File: src/rtl/pipe_adder_pkg.sv
// Shared definitions for the pipelined adder/subtractor: default geometry,
// the configuration check, the derived stage count and the beat types.
package pipe_adder_pkg;

    localparam int DEFAULT_WIDTH = 32;
    localparam int DEFAULT_CHUNK = 8;

    // A geometry is legal when the operand splits into whole, non-empty slices.
    function automatic bit width_ok(input int width, input int chunk);
        return (chunk > 0) && (width >= chunk) && ((width % chunk) == 0);
    endfunction

    // One pipeline stage per slice.
    function automatic int calc_stages(input int width, input int chunk);
        return (chunk > 0) ? (width / chunk) : 1;
    endfunction

    localparam int DEFAULT_STAGES = calc_stages(DEFAULT_WIDTH, DEFAULT_CHUNK);
    localparam bit DEFAULT_CFG_OK = width_ok(DEFAULT_WIDTH, DEFAULT_CHUNK);

    // Operand beat as it crosses the input handshake.
    typedef struct packed {
        logic [DEFAULT_WIDTH-1:0] a;
        logic [DEFAULT_WIDTH-1:0] b;
        logic                     c_in;
        logic                     sub;
    } in_beat_t;

    // Result beat as it crosses the output handshake.
    typedef struct packed {
        logic [DEFAULT_WIDTH-1:0] sum;
        logic                     c_out;
        logic                     ovf;
    } out_beat_t;

endpackage

File: src/rtl/pipe_adder_if.sv
// Operand and result channels of pipe_adder.
// Handshake: a beat moves on a channel in the cycle where valid && ready are
// both high at the rising clock edge. The producer holds valid and payload
// steady until the transfer; valid never depends on ready, while ready may
// depend combinationally on the downstream ready.
interface pipe_adder_if
    import pipe_adder_pkg::*;
#(
    parameter int WIDTH = DEFAULT_WIDTH
) ();

    logic             in_valid;
    logic             in_ready;
    logic [WIDTH-1:0] a;
    logic [WIDTH-1:0] b;
    logic             c_in;
    logic             sub;

    logic             out_valid;
    logic             out_ready;
    logic [WIDTH-1:0] sum;
    logic             c_out;
    logic             ovf;

    modport master (
        output in_valid, a, b, c_in, sub, out_ready,
        input  in_ready, out_valid, sum, c_out, ovf
    );

    modport slave (
        input  in_valid, a, b, c_in, sub, out_ready,
        output in_ready, out_valid, sum, c_out, ovf
    );

endinterface

File: src/rtl/pipe_adder_add_slice.sv
// CHUNK-bit combinational adder slice. Besides the carry out it reports the
// carry into its MSB so the top slice can derive signed overflow.
module add_slice
    import pipe_adder_pkg::*;
#(
    parameter int CHUNK = DEFAULT_CHUNK
) (
    input  logic [CHUNK-1:0] a,
    input  logic [CHUNK-1:0] b,
    input  logic             c_in,
    output logic [CHUNK-1:0] sum,
    output logic             c_out,
    output logic             c_msb
);

    logic [CHUNK:0] full;

    assign full  = {1'b0, a} + {1'b0, b} + {{CHUNK{1'b0}}, c_in};
    assign sum   = full[CHUNK-1:0];
    assign c_out = full[CHUNK];
    // The sum bit is a ^ b ^ carry-in, so the carry into the MSB falls out of it.
    assign c_msb = a[CHUNK-1] ^ b[CHUNK-1] ^ full[CHUNK-1];

endmodule

File: src/rtl/pipe_adder.sv
// Pipelined ripple-carry adder/subtractor. Stage k adds slice k using the
// carry registered by stage k-1; lower sum slices and untouched upper operand
// slices travel along with the beat. All outputs come straight from the last
// stage's registers.
module pipe_adder
    import pipe_adder_pkg::*;
#(
    parameter int WIDTH = DEFAULT_WIDTH,
    parameter int CHUNK = DEFAULT_CHUNK
) (
    input  logic         clk,
    input  logic         rst_n,
    pipe_adder_if.slave  bus
);

    localparam int STAGES = calc_stages(WIDTH, CHUNK);

    generate
        if (!width_ok(WIDTH, CHUNK)) begin : g_bad_cfg
            $error("pipe_adder: WIDTH must be a non-zero multiple of CHUNK");
        end
    endgenerate

    // Per-stage state.
    logic [STAGES-1:0] v;
    logic [WIDTH-1:0]  a_r [STAGES];
    logic [WIDTH-1:0]  b_r [STAGES];
    logic [STAGES-1:0] c_r;
    logic              ovf_r;

    // Per-stage inputs and slice results.
    logic [STAGES-1:0] up_v;
    logic [STAGES:0]   rdy;
    logic [WIDTH-1:0]  src_a [STAGES];
    logic [WIDTH-1:0]  src_b [STAGES];
    logic [STAGES-1:0] src_c;
    logic [WIDTH-1:0]  nxt_a [STAGES];
    logic [CHUNK-1:0]  s_w   [STAGES];
    logic              co_w  [STAGES];
    logic              cm_w  [STAGES];

    // Select each stage's operands: stage 0 takes the bus (with b inverted and
    // carry forced for subtraction), later stages take the previous registers.
    always_comb begin
        src_c    = '0;
        up_v     = '0;
        src_a[0] = bus.a;
        src_b[0] = bus.sub ? ~bus.b : bus.b;
        src_c[0] = bus.sub ? 1'b1 : bus.c_in;
        up_v[0]  = bus.in_valid;
        for (int k = 1; k < STAGES; k++) begin
            src_a[k] = a_r[k-1];
            src_b[k] = b_r[k-1];
            src_c[k] = c_r[k-1];
            up_v[k]  = v[k-1];
        end
    end

    generate
        for (genvar k = 0; k < STAGES; k++) begin : g_slice
            add_slice #(.CHUNK(CHUNK)) u_slice (
                .a     (src_a[k][k*CHUNK +: CHUNK]),
                .b     (src_b[k][k*CHUNK +: CHUNK]),
                .c_in  (src_c[k]),
                .sum   (s_w[k]),
                .c_out (co_w[k]),
                .c_msb (cm_w[k])
            );
        end
    endgenerate

    // Overwrite slice k of the travelling word with the freshly computed sum.
    always_comb begin
        for (int k = 0; k < STAGES; k++) begin
            nxt_a[k] = src_a[k];
            nxt_a[k][k*CHUNK +: CHUNK] = s_w[k];
        end
    end

    // Ready chain from the output back to the input: a stage can take a beat
    // when it is empty or its occupant is leaving this cycle.
    always_comb begin
        rdy         = '0;
        rdy[STAGES] = bus.out_ready;
        for (int k = STAGES - 1; k >= 0; k--) begin
            rdy[k] = ~v[k] | rdy[k+1];
        end
    end

    assign bus.in_ready = rdy[0];

    // Stage registers: load whenever ready (bubbles collapse), hold otherwise.
    // Payload only moves with a real beat so idle stages keep their contents.
    always_ff @(posedge clk or negedge rst_n) begin
        if (!rst_n) begin
            v     <= '0;
            c_r   <= '0;
            ovf_r <= 1'b0;
            for (int k = 0; k < STAGES; k++) begin
                a_r[k] <= '0;
                b_r[k] <= '0;
            end
        end else begin
            for (int k = 0; k < STAGES; k++) begin
                if (rdy[k]) begin
                    v[k] <= up_v[k];
                    if (up_v[k]) begin
                        a_r[k] <= nxt_a[k];
                        b_r[k] <= src_b[k];
                        c_r[k] <= co_w[k];
                        if (k == STAGES - 1) begin
                            ovf_r <= co_w[k] ^ cm_w[k];
                        end
                    end
                end
            end
        end
    end

    assign bus.out_valid = v[STAGES-1];
    assign bus.sum       = a_r[STAGES-1];
    assign bus.c_out     = c_r[STAGES-1];
    assign bus.ovf       = ovf_r;

endmodule

File: src/flat_wrapper.sv
// flat-port wrapper written by rule: the top's interface ports become plain ports
module pipe_adder_flat import pipe_adder_pkg::*;
#(
    parameter int WIDTH = DEFAULT_WIDTH,
    parameter int CHUNK = DEFAULT_CHUNK
)
  (clk, rst_n, bus_in_valid, bus_a, bus_b, bus_c_in, bus_sub, bus_out_ready, bus_in_ready, bus_out_valid, bus_sum, bus_c_out, bus_ovf);
  pipe_adder_if #(.WIDTH(WIDTH)) bus_i ();
  input  logic clk;
  input  logic rst_n;
  input wire logic [$bits(bus_i.in_valid)-1:0] bus_in_valid;
  input wire logic [$bits(bus_i.a)-1:0] bus_a;
  input wire logic [$bits(bus_i.b)-1:0] bus_b;
  input wire logic [$bits(bus_i.c_in)-1:0] bus_c_in;
  input wire logic [$bits(bus_i.sub)-1:0] bus_sub;
  input wire logic [$bits(bus_i.out_ready)-1:0] bus_out_ready;
  output wire logic [$bits(bus_i.in_ready)-1:0] bus_in_ready;
  output wire logic [$bits(bus_i.out_valid)-1:0] bus_out_valid;
  output wire logic [$bits(bus_i.sum)-1:0] bus_sum;
  output wire logic [$bits(bus_i.c_out)-1:0] bus_c_out;
  output wire logic [$bits(bus_i.ovf)-1:0] bus_ovf;
  assign bus_i.in_valid = bus_in_valid;
  assign bus_i.a = bus_a;
  assign bus_i.b = bus_b;
  assign bus_i.c_in = bus_c_in;
  assign bus_i.sub = bus_sub;
  assign bus_i.out_ready = bus_out_ready;
  assign bus_in_ready = bus_i.in_ready;
  assign bus_out_valid = bus_i.out_valid;
  assign bus_sum = bus_i.sum;
  assign bus_c_out = bus_i.c_out;
  assign bus_ovf = bus_i.ovf;
  pipe_adder #(.WIDTH(WIDTH), .CHUNK(CHUNK)) u_core (.clk(clk), .rst_n(rst_n), .bus(bus_i));
endmodule
File: config.mk
export PLATFORM = asap7
export DESIGN_NAME = pipe_adder_flat
export DESIGN_NICKNAME = d
export VERILOG_FILES = /design/src/rtl/pipe_adder_pkg.sv /design/src/rtl/pipe_adder_if.sv /design/src/rtl/pipe_adder_add_slice.sv /design/src/rtl/pipe_adder.sv /design/src/flat_wrapper.sv
export SDC_FILE = /design/constraint.sdc
export NUM_CORES = 1
export LEC_CHECK = 0
export BUFFER_PORTS_ARGS = -buffer_cell BUFx4_ASAP7_75t_R
export CAP_MARGIN = 0
export CELL_PAD_IN_SITES_DETAIL_PLACEMENT = 0
export CELL_PAD_IN_SITES_GLOBAL_PLACEMENT = 2
export CORE_UTILIZATION = 39
export CORNER = BC
export CTS_BUF_LIST = BUFx8_ASAP7_75t_R
export DETAILED_ROUTE_END_ITERATION = 8
export PLACE_DENSITY_LB_ADDON = 0.1
export SLEW_MARGIN = 20
export SYNTH_ARGS = -nofsm -noshare
export SYNTH_HDL_FRONTEND = slang
export SYNTH_SLANG_ARGS = --single-unit
export TNS_END_PERCENT = 30
File: constraint.sdc
# times in ps, capacitances in fF
create_clock -name clk -period 345 [get_ports clk]
set_input_delay 34.5 -clock clk [delete_from_list [all_inputs] [get_ports clk]]
set_output_delay 34.5 -clock clk [all_outputs]
set_load 1 [all_outputs]
==> flow_metrics.env, run 1 <==
export IMPL_outcome="complete, no violations"
export IMPL_final_hold_viol_count=0
export IMPL_fin_skew_ps=4.07
export IMPL_dieWidth_um=21.0
export IMPL_synth_top_area_frac=0.498
export IMPL_area_delta_synth_final_pct=17.2
export IMPL_start_util=0.393
export IMPL_worstSetupEndpointType="flip-flop"
export IMPL_period_minus_slack_ps=287
export IMPL_clock_latency_ps=50
export IMPL_drive_above_1_share=0.390
export IMPL_hpwl_um=1810
export IMPL_busiest_layer="M2"
export IMPL_cts_tree="done"
export IMPL_cp_arrival_ps=322
export IMPL_wl_m3_um=1070
export IMPL_final_cell_mix="185 x DFFASRHQNx1, 185 x TIEHIx1, 105 x BUFx4"
export IMPL_cpMostUsedCell="MAJx2"
export IMPL_fin_crit_sh=0.832
export IMPL_yosysTopAreaCell="DFFASRHQNx1"
export IMPL_n_antenna_cell=0
export IMPL_vdd_drop_max_mv=5.43
export IMPL_use_m3=0.125
export IMPL_worst_path_largest_cell_delay_ps=39
export IMPL_h_tree_depth=4
export IMPL_clk_root_buffer_cell="BUFx8"
export IMPL_crit_family="adder cells"
export IMPL_drt_total_wl_um=2430
export IMPL_min_path_type="primary input to asynchronous set/reset pin"
export IMPL_fp_dieArea_um2=441
export IMPL_fill_cells=1908
export IMPL_r2r_start="u_core.b_r[80]"
export IMPL_yosys_warnings=1
export IMPL_drt_initial_drc_count=177
export IMPL_syn_area_um2=141
export IMPL_grt_util_all_layers=0.0707
export IMPL_use_m4=0.0217
export IMPL_path_max_fanout=2
export IMPL_rows=70
export IMPL_tns_ps=0
export IMPL_m2_usage=0.188
export IMPL_maxSlewViolCount=0
export IMPL_worst_slew_pin_slew_ps=164
export IMPL_crit_type="flip-flop to flip-flop"
export IMPL_grt_first_pass_wirelength_um=3980
export IMPL_m2Wirelength_um=1160
export IMPL_grt_setup_unrepaired="false"
export IMPL_num_nets_final=1241
export IMPL_place_congestion=0.533
export IMPL_syn_inst=898
export IMPL_p_total_uw=3130
export IMPL_cp_start_kind="flip-flop"
export IMPL_final_antenna_net_count=0
export IMPL_grt_overflow=0
export IMPL_postCtsSetupBuffers=0
export IMPL_avgSynthCellArea_um2=0.157
export IMPL_setup_viol=0
export IMPL_via_per_inst=6.21
export IMPL_synth_cell_types=38
export IMPL_avgRoutedWirePerCell_um=1.85
export IMPL_m4_length_um=150
export IMPL_slew_headroom=0.488
export IMPL_core_um2=358
export IMPL_slowest_stage="DFFASRHQNx1"
export IMPL_io_pins=106
export IMPL_dp_cells=1264
export IMPL_cts_buffers=17
export IMPL_placement_io_buffers=105
export IMPL_post_route_drc_count=0
export IMPL_clkTransAtPathRegs_ps=15
export IMPL_clock_fmax_ghz=3.48
export IMPL_grt_pass1_vias=7691
export IMPL_crit_start="u_core.b_r[80]"
export IMPL_power_density_nw_per_um2=19000
export IMPL_vias=8163
export IMPL_required_ps=380
export IMPL_die_y_um=21.0
export IMPL_cts_sinks=185
export IMPL_synthTopCellsByArea="DFFASRHQNx1 50%, OA21x2 6.4%, AOI21x1 5.9%"
export IMPL_instances_no_fill=1314
export IMPL_grt_max_degree=74
export IMPL_yosys_register_bits=185
export IMPL_cap_violations=0
export IMPL_p_leak_uw=0.0876
export IMPL_cts_buffer_depth=2
export IMPL_drtPass1Iterations=3
export IMPL_cp_cell_sequence="INVx1 > FAx1 > MAJx2 > MAJx2 > INVx1 > FAx1 > MAJx2 > MAJx2 > MAJx2 > MAJx2 > NAND2x1 > OA21x2"
export IMPL_reg2reg_slack_ps=58
export IMPL_synth_seq_area_share=0.498
export IMPL_cp_buffers_inverters=2
cells in the mapped netlist:
cell	n
OA222x2	1
AOI21x1	71
AND2x2	76
BUFx6f	2
AND3x2	1
AND2x4	1
INVx1	72
OA211x2	5
XOR2x2	45
DFFASRHQNx1	185
OA22x2	3
INVx2	1
OR4x1	1
OAI21x1	2
OR3x2	1
NAND2x1	84
BUFx2	67
AO221x1	3
TIEHIx1	1
NOR3x1	1
BUFx3	6
OA31x2	1
AOI211x1	1
BUFx4f	2
FAx1	10
NAND2x2	2
AND3x1	10
AOI22x1	1
XNOR2x1	1
NOR2x1	36
AO22x1	3
OA21x2	88
OR2x2	10
MAJx2	26
OR3x1	7
OAI22x1	1
XNOR2x2	28
AO21x1	42
path summary, 6_finish.rpt:
kind | to | cells past startpoint
setup / recovery | u_core.c_r[2] | 12
hold / removal | u_core.bus.sum[16] | 1
setup reg to reg | u_core.c_r[2] | 12
hold reg to reg | u_core.a_r[69] | 1
max in group asynchronous | u_core.a_r[103] | 2
min in group clk | u_core.a_r[120] | 2
flip-flops by register name, indices dropped and copies added, names as in the netlist:
| signal | flops |
|---|---|
| u_core.bus.ovf | 1 |
| u_core.bus.sum | 32 |
| u_core.v | 4 |
| u_core.c_r | 4 |
| u_core.b_r | 48 |
| u_core.a_r | 96 |
worst reg2reg max path, stage by stage (launching register included):
cell,delay (ps)
DFFASRHQNx1,39
INVx1,14
FAx1,26
MAJx2,27
MAJx2,22
INVx1,10
FAx1,20
MAJx2,26
MAJx2,22
MAJx2,21
MAJx2,20
NAND2x1,8
OA21x2,18
cell families (layout without fill, tap and decap cells):
logic type / count (synthesis) / count (layout) / synth area share
AOI/OAI and AO/OA: 222 / 222 / 0.169
and+or+nand+nor: 230 / 230 / 0.145
other: 1 / 185 / 0.000310
xor gates and xnor gates: 74 / 74 / 0.0843
DFF: 185 / 185 / 0.498
adders and majority gates: 36 / 36 / 0.0387
buffers and inverters: 150 / 242 / 0.0649
metrics by stage:
step,hold WS [ps],area [um^2],setup slack [ps],util
2_1_floorplan,17.6,149,7.91,-
3_3_place_gp,38.9,159,61.2,0.445
3_5_place_dp,39.5,159,59.0,0.445
4_1_cts,0.328,165,57.2,0.460
5_1_grt,0.271,165,49.5,0.461
6_report,2.90,165,58.0,0.461
per-layer routing:
metal | part of all wire | vias up
M7 | 0 | -
M6 | 0 | 0
M5 | 0.022 | 0
M4 | 0.062 | 61
M3 | 0.44 | 283
M2 | 0.48 | 4648
M1 | - | 3171
final cells by class:
| class | count | area (um^2) | area share |
|---|---|---|---|
| inverter | 73 | 3.21 | 0.0194 |
| tie | 185 | 8.09 | 0.0490 |
| tap | 140 | 4.08 | 0.0247 |
| multi-input combinational | 562 | 61.7 | 0.374 |
| clock buffer | 20 | 3.50 | 0.0212 |
| clock inverter | 12 | 0.904 | 0.00547 |
| sequential | 185 | 70.1 | 0.425 |
| timing repair buffer | 137 | 13.5 | 0.0820 |
timing repair:
action | in CTS | in global routing
resized for setup | 0 | 0
hold buffers | 15 | 3
endpoints found under the hold margin | 15 | 3
where the power goes:
part / leakage (uW) / total (uW) / switching (uW) / internal, uW
Clock: 0.00366 / 571 / 293 / 278
Sequential: 0.0226 / 1350 / 211 / 1140
Combinational: 0.0614 / 1220 / 494 / 721
Total: 0.0876 / 3130 / 998 / 2130
(Power assumes the default switching activity.)
==> inputs of run 2 (changes only) <==
Settings changed: CORE_UTILIZATION 39 to 40.
Clock period 345 ps to 270 ps, I/O delays scaled along.
==> flow_metrics.env, run 2 (same netlist as run 1, synthesis figures left out) <==
export IMPL_outcome="finished, violations left"
export IMPL_violations="setup timing"
export IMPL_vdd_drop_max_mv=5.98
export IMPL_cts_buffer_depth=2
export IMPL_n_antenna_cell=0
export IMPL_utilization=0.483
export IMPL_grt_util_all_layers=0.0703
export IMPL_cp_cell_sequence="INVx2 > FAx1 > MAJx2 > MAJx2 > INVx2 > FAx1 > MAJx2 > MAJx2 > MAJx2 > MAJx2 > NAND2x1 > OA21x2"
export IMPL_place_congestion=0.525
export IMPL_cp_buffers_inverters=2
export IMPL_cpMostUsedCell="MAJx2"
export IMPL_io_pins=106
export IMPL_tns_ps=-5.04
export IMPL_avgRoutedWirePerCell_um=1.76
export IMPL_rows=69
export IMPL_cts_buffers=17
export IMPL_period_minus_slack_ps=273
export IMPL_worst_path_largest_cell_delay_ps=43
export IMPL_placement_io_buffers=105
export IMPL_setup_viol=2
export IMPL_cap_violations=0
export IMPL_largest_register_ffs=96
export IMPL_power_density_nw_per_um2=24000
export IMPL_maxSlewViolCount=0
export IMPL_setup_ws_ps=-3.48
export IMPL_clock_latency_ps=51
export IMPL_die_y_um=20.8
export IMPL_worstSetupEndpointType="flip-flop"
export IMPL_hpwl_um=1830
export IMPL_drive_above_1_share=0.416
export IMPL_whs_ps=4.68
export IMPL_core_um2=349
export IMPL_regMostFlops="u_core.a_r"
export IMPL_cts_tree="done"
export IMPL_drt_total_wl_um=2380
export IMPL_required_ps=305
export IMPL_final_antenna_net_count=0
export IMPL_via_per_inst=6.12
export IMPL_post_route_drc_count=0
export IMPL_h_tree_depth=4
export IMPL_grt_first_pass_wirelength_um=3920
export IMPL_vias=8266
export IMPL_dieWidth_um=20.8
export IMPL_clkTransAtPathRegs_ps=17
export IMPL_cp_start_kind="flip-flop"
export IMPL_cp_arrival_ps=308
export IMPL_grt_setup_unrepaired="true"
export IMPL_path_max_fanout=2
export IMPL_cts_sinks=185
export IMPL_grt_max_degree=47
export IMPL_final_cell_mix="185 x DFFASRHQNx1, 185 x TIEHIx1, 105 x BUFx4"
export IMPL_crit_family="adder cells"
export IMPL_min_path_type="primary input to flip-flop"
export IMPL_grt_overflow=0
export IMPL_clock_fmax_ghz=3.66
export IMPL_slew_headroom=0.667
export IMPL_area_delta_synth_final_pct=19.7
export IMPL_drtPass1Iterations=3
export IMPL_final_hold_viol_count=0
export IMPL_fin_skew_ps=4.60
export IMPL_num_nets_final=1279
export IMPL_clk_root_buffer_cell="BUFx8"
export IMPL_start_util=0.404
export IMPL_grt_pass1_vias=7726
export IMPL_drt_initial_drc_count=190
export IMPL_p_leak_uw=0.0901
export IMPL_fp_dieArea_um2=431
export IMPL_fin_crit_sh=1.01
export IMPL_worst_slew_pin_slew_ps=107
export IMPL_slowest_stage="DFFASRHQNx1"
export IMPL_crit_type="flip-flop to flip-flop"
==> run 2: cell count changes in the layout (fill, tap and decap cells not counted) <==
cell / before / now
BUFx3: 9 / 36
BUFx2: 18 / 28
INVx1: 73 / 66
INVx2: 4 / 11
BUFx8: 20 / 18
CKINVDCx5p33: 0 / 2
INVx4: 3 / 1
INVx5: 2 / 4
AO22x1: 3 / 2
AO22x2: 0 / 1
BUFx6f: 5 / 6
==> run 2: worst paths after layout <==
kind                                    to  slack [ps]           start  depth (start not counted)
setup / recovery             u_core.c_r[1]          -3   u_core.c_r[0]                         12
hold / removal             u_core.a_r[108]           5       bus_a[12]                          3
setup reg to reg             u_core.c_r[1]          -3   u_core.c_r[0]                         12
hold reg to reg             u_core.a_r[92]          39  u_core.a_r[92]                          1
max in group asynchronous   u_core.a_r[64]         188           rst_n                          4
min in group asynchronous  u_core.a_r[119]          11           rst_n                          3
==> run 2: layout make-up <==
cell class | instances | area, um^2
clock inverter | 14 | 1.57
tap | 138 | 4.02
clock buffer | 18 | 3.15
timing repair buffer | 175 | 16.8
fill | 1863 | 180
tie | 185 | 8.09
sequential | 185 | 70.1
multi-input combinational | 562 | 61.7
inverter | 73 | 3.31
==> run 2: worst min-delay path, delay by kind of cell <==
kind	cells	cell delay, ps
buffers and inverters	2	27
AOI/OAI and AO/OA	1	14
==> run 2: where the power goes <==
group	internal [uW]	total, uW	switching (uW)	leakage, uW
clock	331	721	390	0.00358
sequential	1450	1720	268	0.0226
combinational	963	1600	640	0.0640
==> run 2: repair_timing <==
item,4_1_cts,5_1_grt
setup buffers,0,3
hold buffers,26,2
pin swaps,2,6
resized for setup,4,3
hold endpoints to repair,55,2
setup endpoints to repair,2,2
==> run 2: per-stage QoR <==
| stage | std cells | power, uW | worst slack (ps) | cell area, um^2 |
|---|---|---|---|---|
| finish | 1350 | 4040 | -3.48 | 169 |
| global route | 1350 | 4200 | -10.4 | 169 |
| CTS | 1345 | 4070 | -4.26 | 168 |
| detailed placement | 1287 | 3350 | -3.14 | 162 |
| global placement | 1287 | 3340 | -2.29 | 162 |
| floorplan | 1082 | 3050 | -19.2 | 150 |
==> run 2: routing by layer <==
layer | track usage | vias to the layer above | wire length (um)
M7 | 0 | - | 0
M6 | 0 | 0 | 0
M5 | 0.0184 | 0 | 61
M4 | 0.0219 | 64 | 126
M3 | 0.127 | 273 | 1070
M2 | 0.180 | 4683 | 1120
M1 | - | 3246 | -
==> inputs of run 3 (changes only) <==
Settings changed: CTS_BUF_LIST BUFx8_ASAP7_75t_R to not set.
==> flow_metrics.env, run 3 (same netlist as run 1, synthesis figures left out) <==
export IMPL_clkTransAtPathRegs_ps=15
export IMPL_grt_util_all_layers=0.0709
export IMPL_m2Wirelength_um=1130
export IMPL_setup_ws_ps=-4.06
export IMPL_slew_headroom=0.595
export IMPL_num_nets_final=1338
export IMPL_cp_start_kind="flip-flop"
export IMPL_cts_buffers=17
export IMPL_wl_m3_um=1110
export IMPL_final_cell_mix="185 x DFFASRHQNx1, 185 x TIEHIx1, 106 x BUFx4"
export IMPL_io_pins=106
export IMPL_cap_violations=0
export IMPL_power_density_nw_per_um2=24200
export IMPL_violations="setup timing"
export IMPL_maxSlewViolCount=0
export IMPL_grt_max_degree=47
export IMPL_dieWidth_um=20.8
export IMPL_grt_setup_unrepaired="true"
export IMPL_die_y_um=20.8
export IMPL_worstSetupEndpointType="flip-flop"
export IMPL_drt_total_wl_um=2420
export IMPL_cp_arrival_ps=322
export IMPL_place_congestion=0.525
export IMPL_final_hold_viol_count=0
export IMPL_rows=69
export IMPL_switching_share=0.312
export IMPL_placement_io_buffers=105
export IMPL_required_ps=318
export IMPL_clk_root_buffer_cell="BUFx4"
export IMPL_vdd_drop_max_mv=6.97
export IMPL_seqPwrFrac=0.408
export IMPL_p_comb_frac=0.385
export IMPL_clock_latency_ps=65
export IMPL_p_total_uw=4220
export IMPL_min_path_type="primary input to flip-flop"
export IMPL_drive_above_1_share=0.444
export IMPL_whs_ps=4.13
export IMPL_via_per_inst=6.06
export IMPL_n_antenna_cell=0
export IMPL_drt_initial_drc_count=207
export IMPL_worst_slew_pin_slew_ps=130
export IMPL_p_clk_frac=0.207
export IMPL_largest_register_ffs=96
export IMPL_post_route_drc_count=0
export IMPL_regMostFlops="u_core.a_r"
export IMPL_setup_viol=2
export IMPL_period_minus_slack_ps=274
export IMPL_instances_no_fill=1409
export IMPL_vias=8535
export IMPL_hpwl_um=1830
export IMPL_fin_crit_sh=1.02
export IMPL_p_int_uw=2900
export IMPL_cts_tree="done"
export IMPL_fp_dieArea_um2=431
export IMPL_outcome="finished, violations left"
export IMPL_m4_length_um=120
export IMPL_utilization=0.499
export IMPL_cts_sinks=185
export IMPL_p_switching_uw=1320
export IMPL_fin_skew_ps=5.32
export IMPL_h_tree_depth=4
export IMPL_grt_first_pass_wirelength_um=3980
export IMPL_area_delta_synth_final_pct=23.5
export IMPL_core_um2=349
export IMPL_drtPass1Iterations=3
export IMPL_path_max_fanout=2
export IMPL_place_ws_ps=-3.14
export IMPL_crit_type="flip-flop to flip-flop"
export IMPL_avgRoutedWirePerCell_um=1.72
export IMPL_start_util=0.404
export IMPL_final_antenna_net_count=0
export IMPL_grt_pass1_vias=7978
export IMPL_cts_buffer_depth=2
export IMPL_grt_overflow=0
export IMPL_clock_fmax_ghz=3.65
export IMPL_dp_cells=1287
export IMPL_fill_cells=1850
export IMPL_p_leak_uw=0.0940
## run 3: layer usage
layer	vias to the layer above	global-route usage	part of all wire
M7	-	0	0
M3	264	0.131	0.46
M6	0	0	0
M2	4850	0.181	0.47
M4	57	0.0202	0.050
M1	3364	-	-
M5	0	0.0180	0.024
## run 3: final cells by class
cell class                      count  area, um^2  share of cell area
Tap cell                          138        4.02              0.0231
Clock inverter                     10        1.36             0.00779
Timing Repair Buffer              234        21.1               0.121
Sequential cell                   185        70.1               0.403
Inverter                           73        3.31              0.0190
Multi-Input combinational cell    562        61.7               0.355
Clock buffer                       22        4.32              0.0248
Tie cell                          185        8.09              0.0465
## run 3: final timing paths
path                                 from               to  slack, ps  cells after the start
min                             bus_a[21]  u_core.a_r[117]          4                      4
min reg2reg                u_core.a_r[92]   u_core.a_r[92]         39                      1
min in group asynchronous           rst_n   u_core.a_r[45]          7                      4
max in group asynchronous           rst_n    u_core.c_r[0]        209                      4
max                         u_core.c_r[0]    u_core.c_r[1]         -4                     12
max reg2reg                 u_core.c_r[0]    u_core.c_r[1]         -4                     12
## run 3: timing repair
item                                    in CTS  in global routing
setup buffers                                0                  4
hold endpoints to repair                    85                  7
endpoints found under the setup margin       2                  2
hold buffers                                79                  7
pin swaps                                    2                  5
gates resized for setup                      4                  3
## run 3: power by group through the flow
stage	registers [uW]	logic [uW]	clock network (uW)
6_report	1720	1620	875
3_5_place_dp	1750	1600	0
2_1_floorplan	1710	1350	0
4_1_cts	1730	1630	890
5_1_grt	1750	1710	920
3_3_place_gp	1750	1600	0
## run 3: critical path: stages (launching register included)
cell and delay (ps):
DFFASRHQNx1 43, INVx2 11, FAx1 18, MAJx2 24
MAJx2 22, INVx2 8, FAx1 18, MAJx2 27
MAJx2 21, MAJx2 20, MAJx2 20, NAND2x1 7
OA21x2 18
## run 3: through the flow
stage | setup TNS, ps | cell area (um^2)
2_1_floorplan | -36.5 | 150
3_3_place_gp | -3.33 | 162
3_5_place_dp | -6.24 | 162
4_1_cts | -6.51 | 173
5_1_grt | -21.5 | 174
6_report | -5.30 | 174
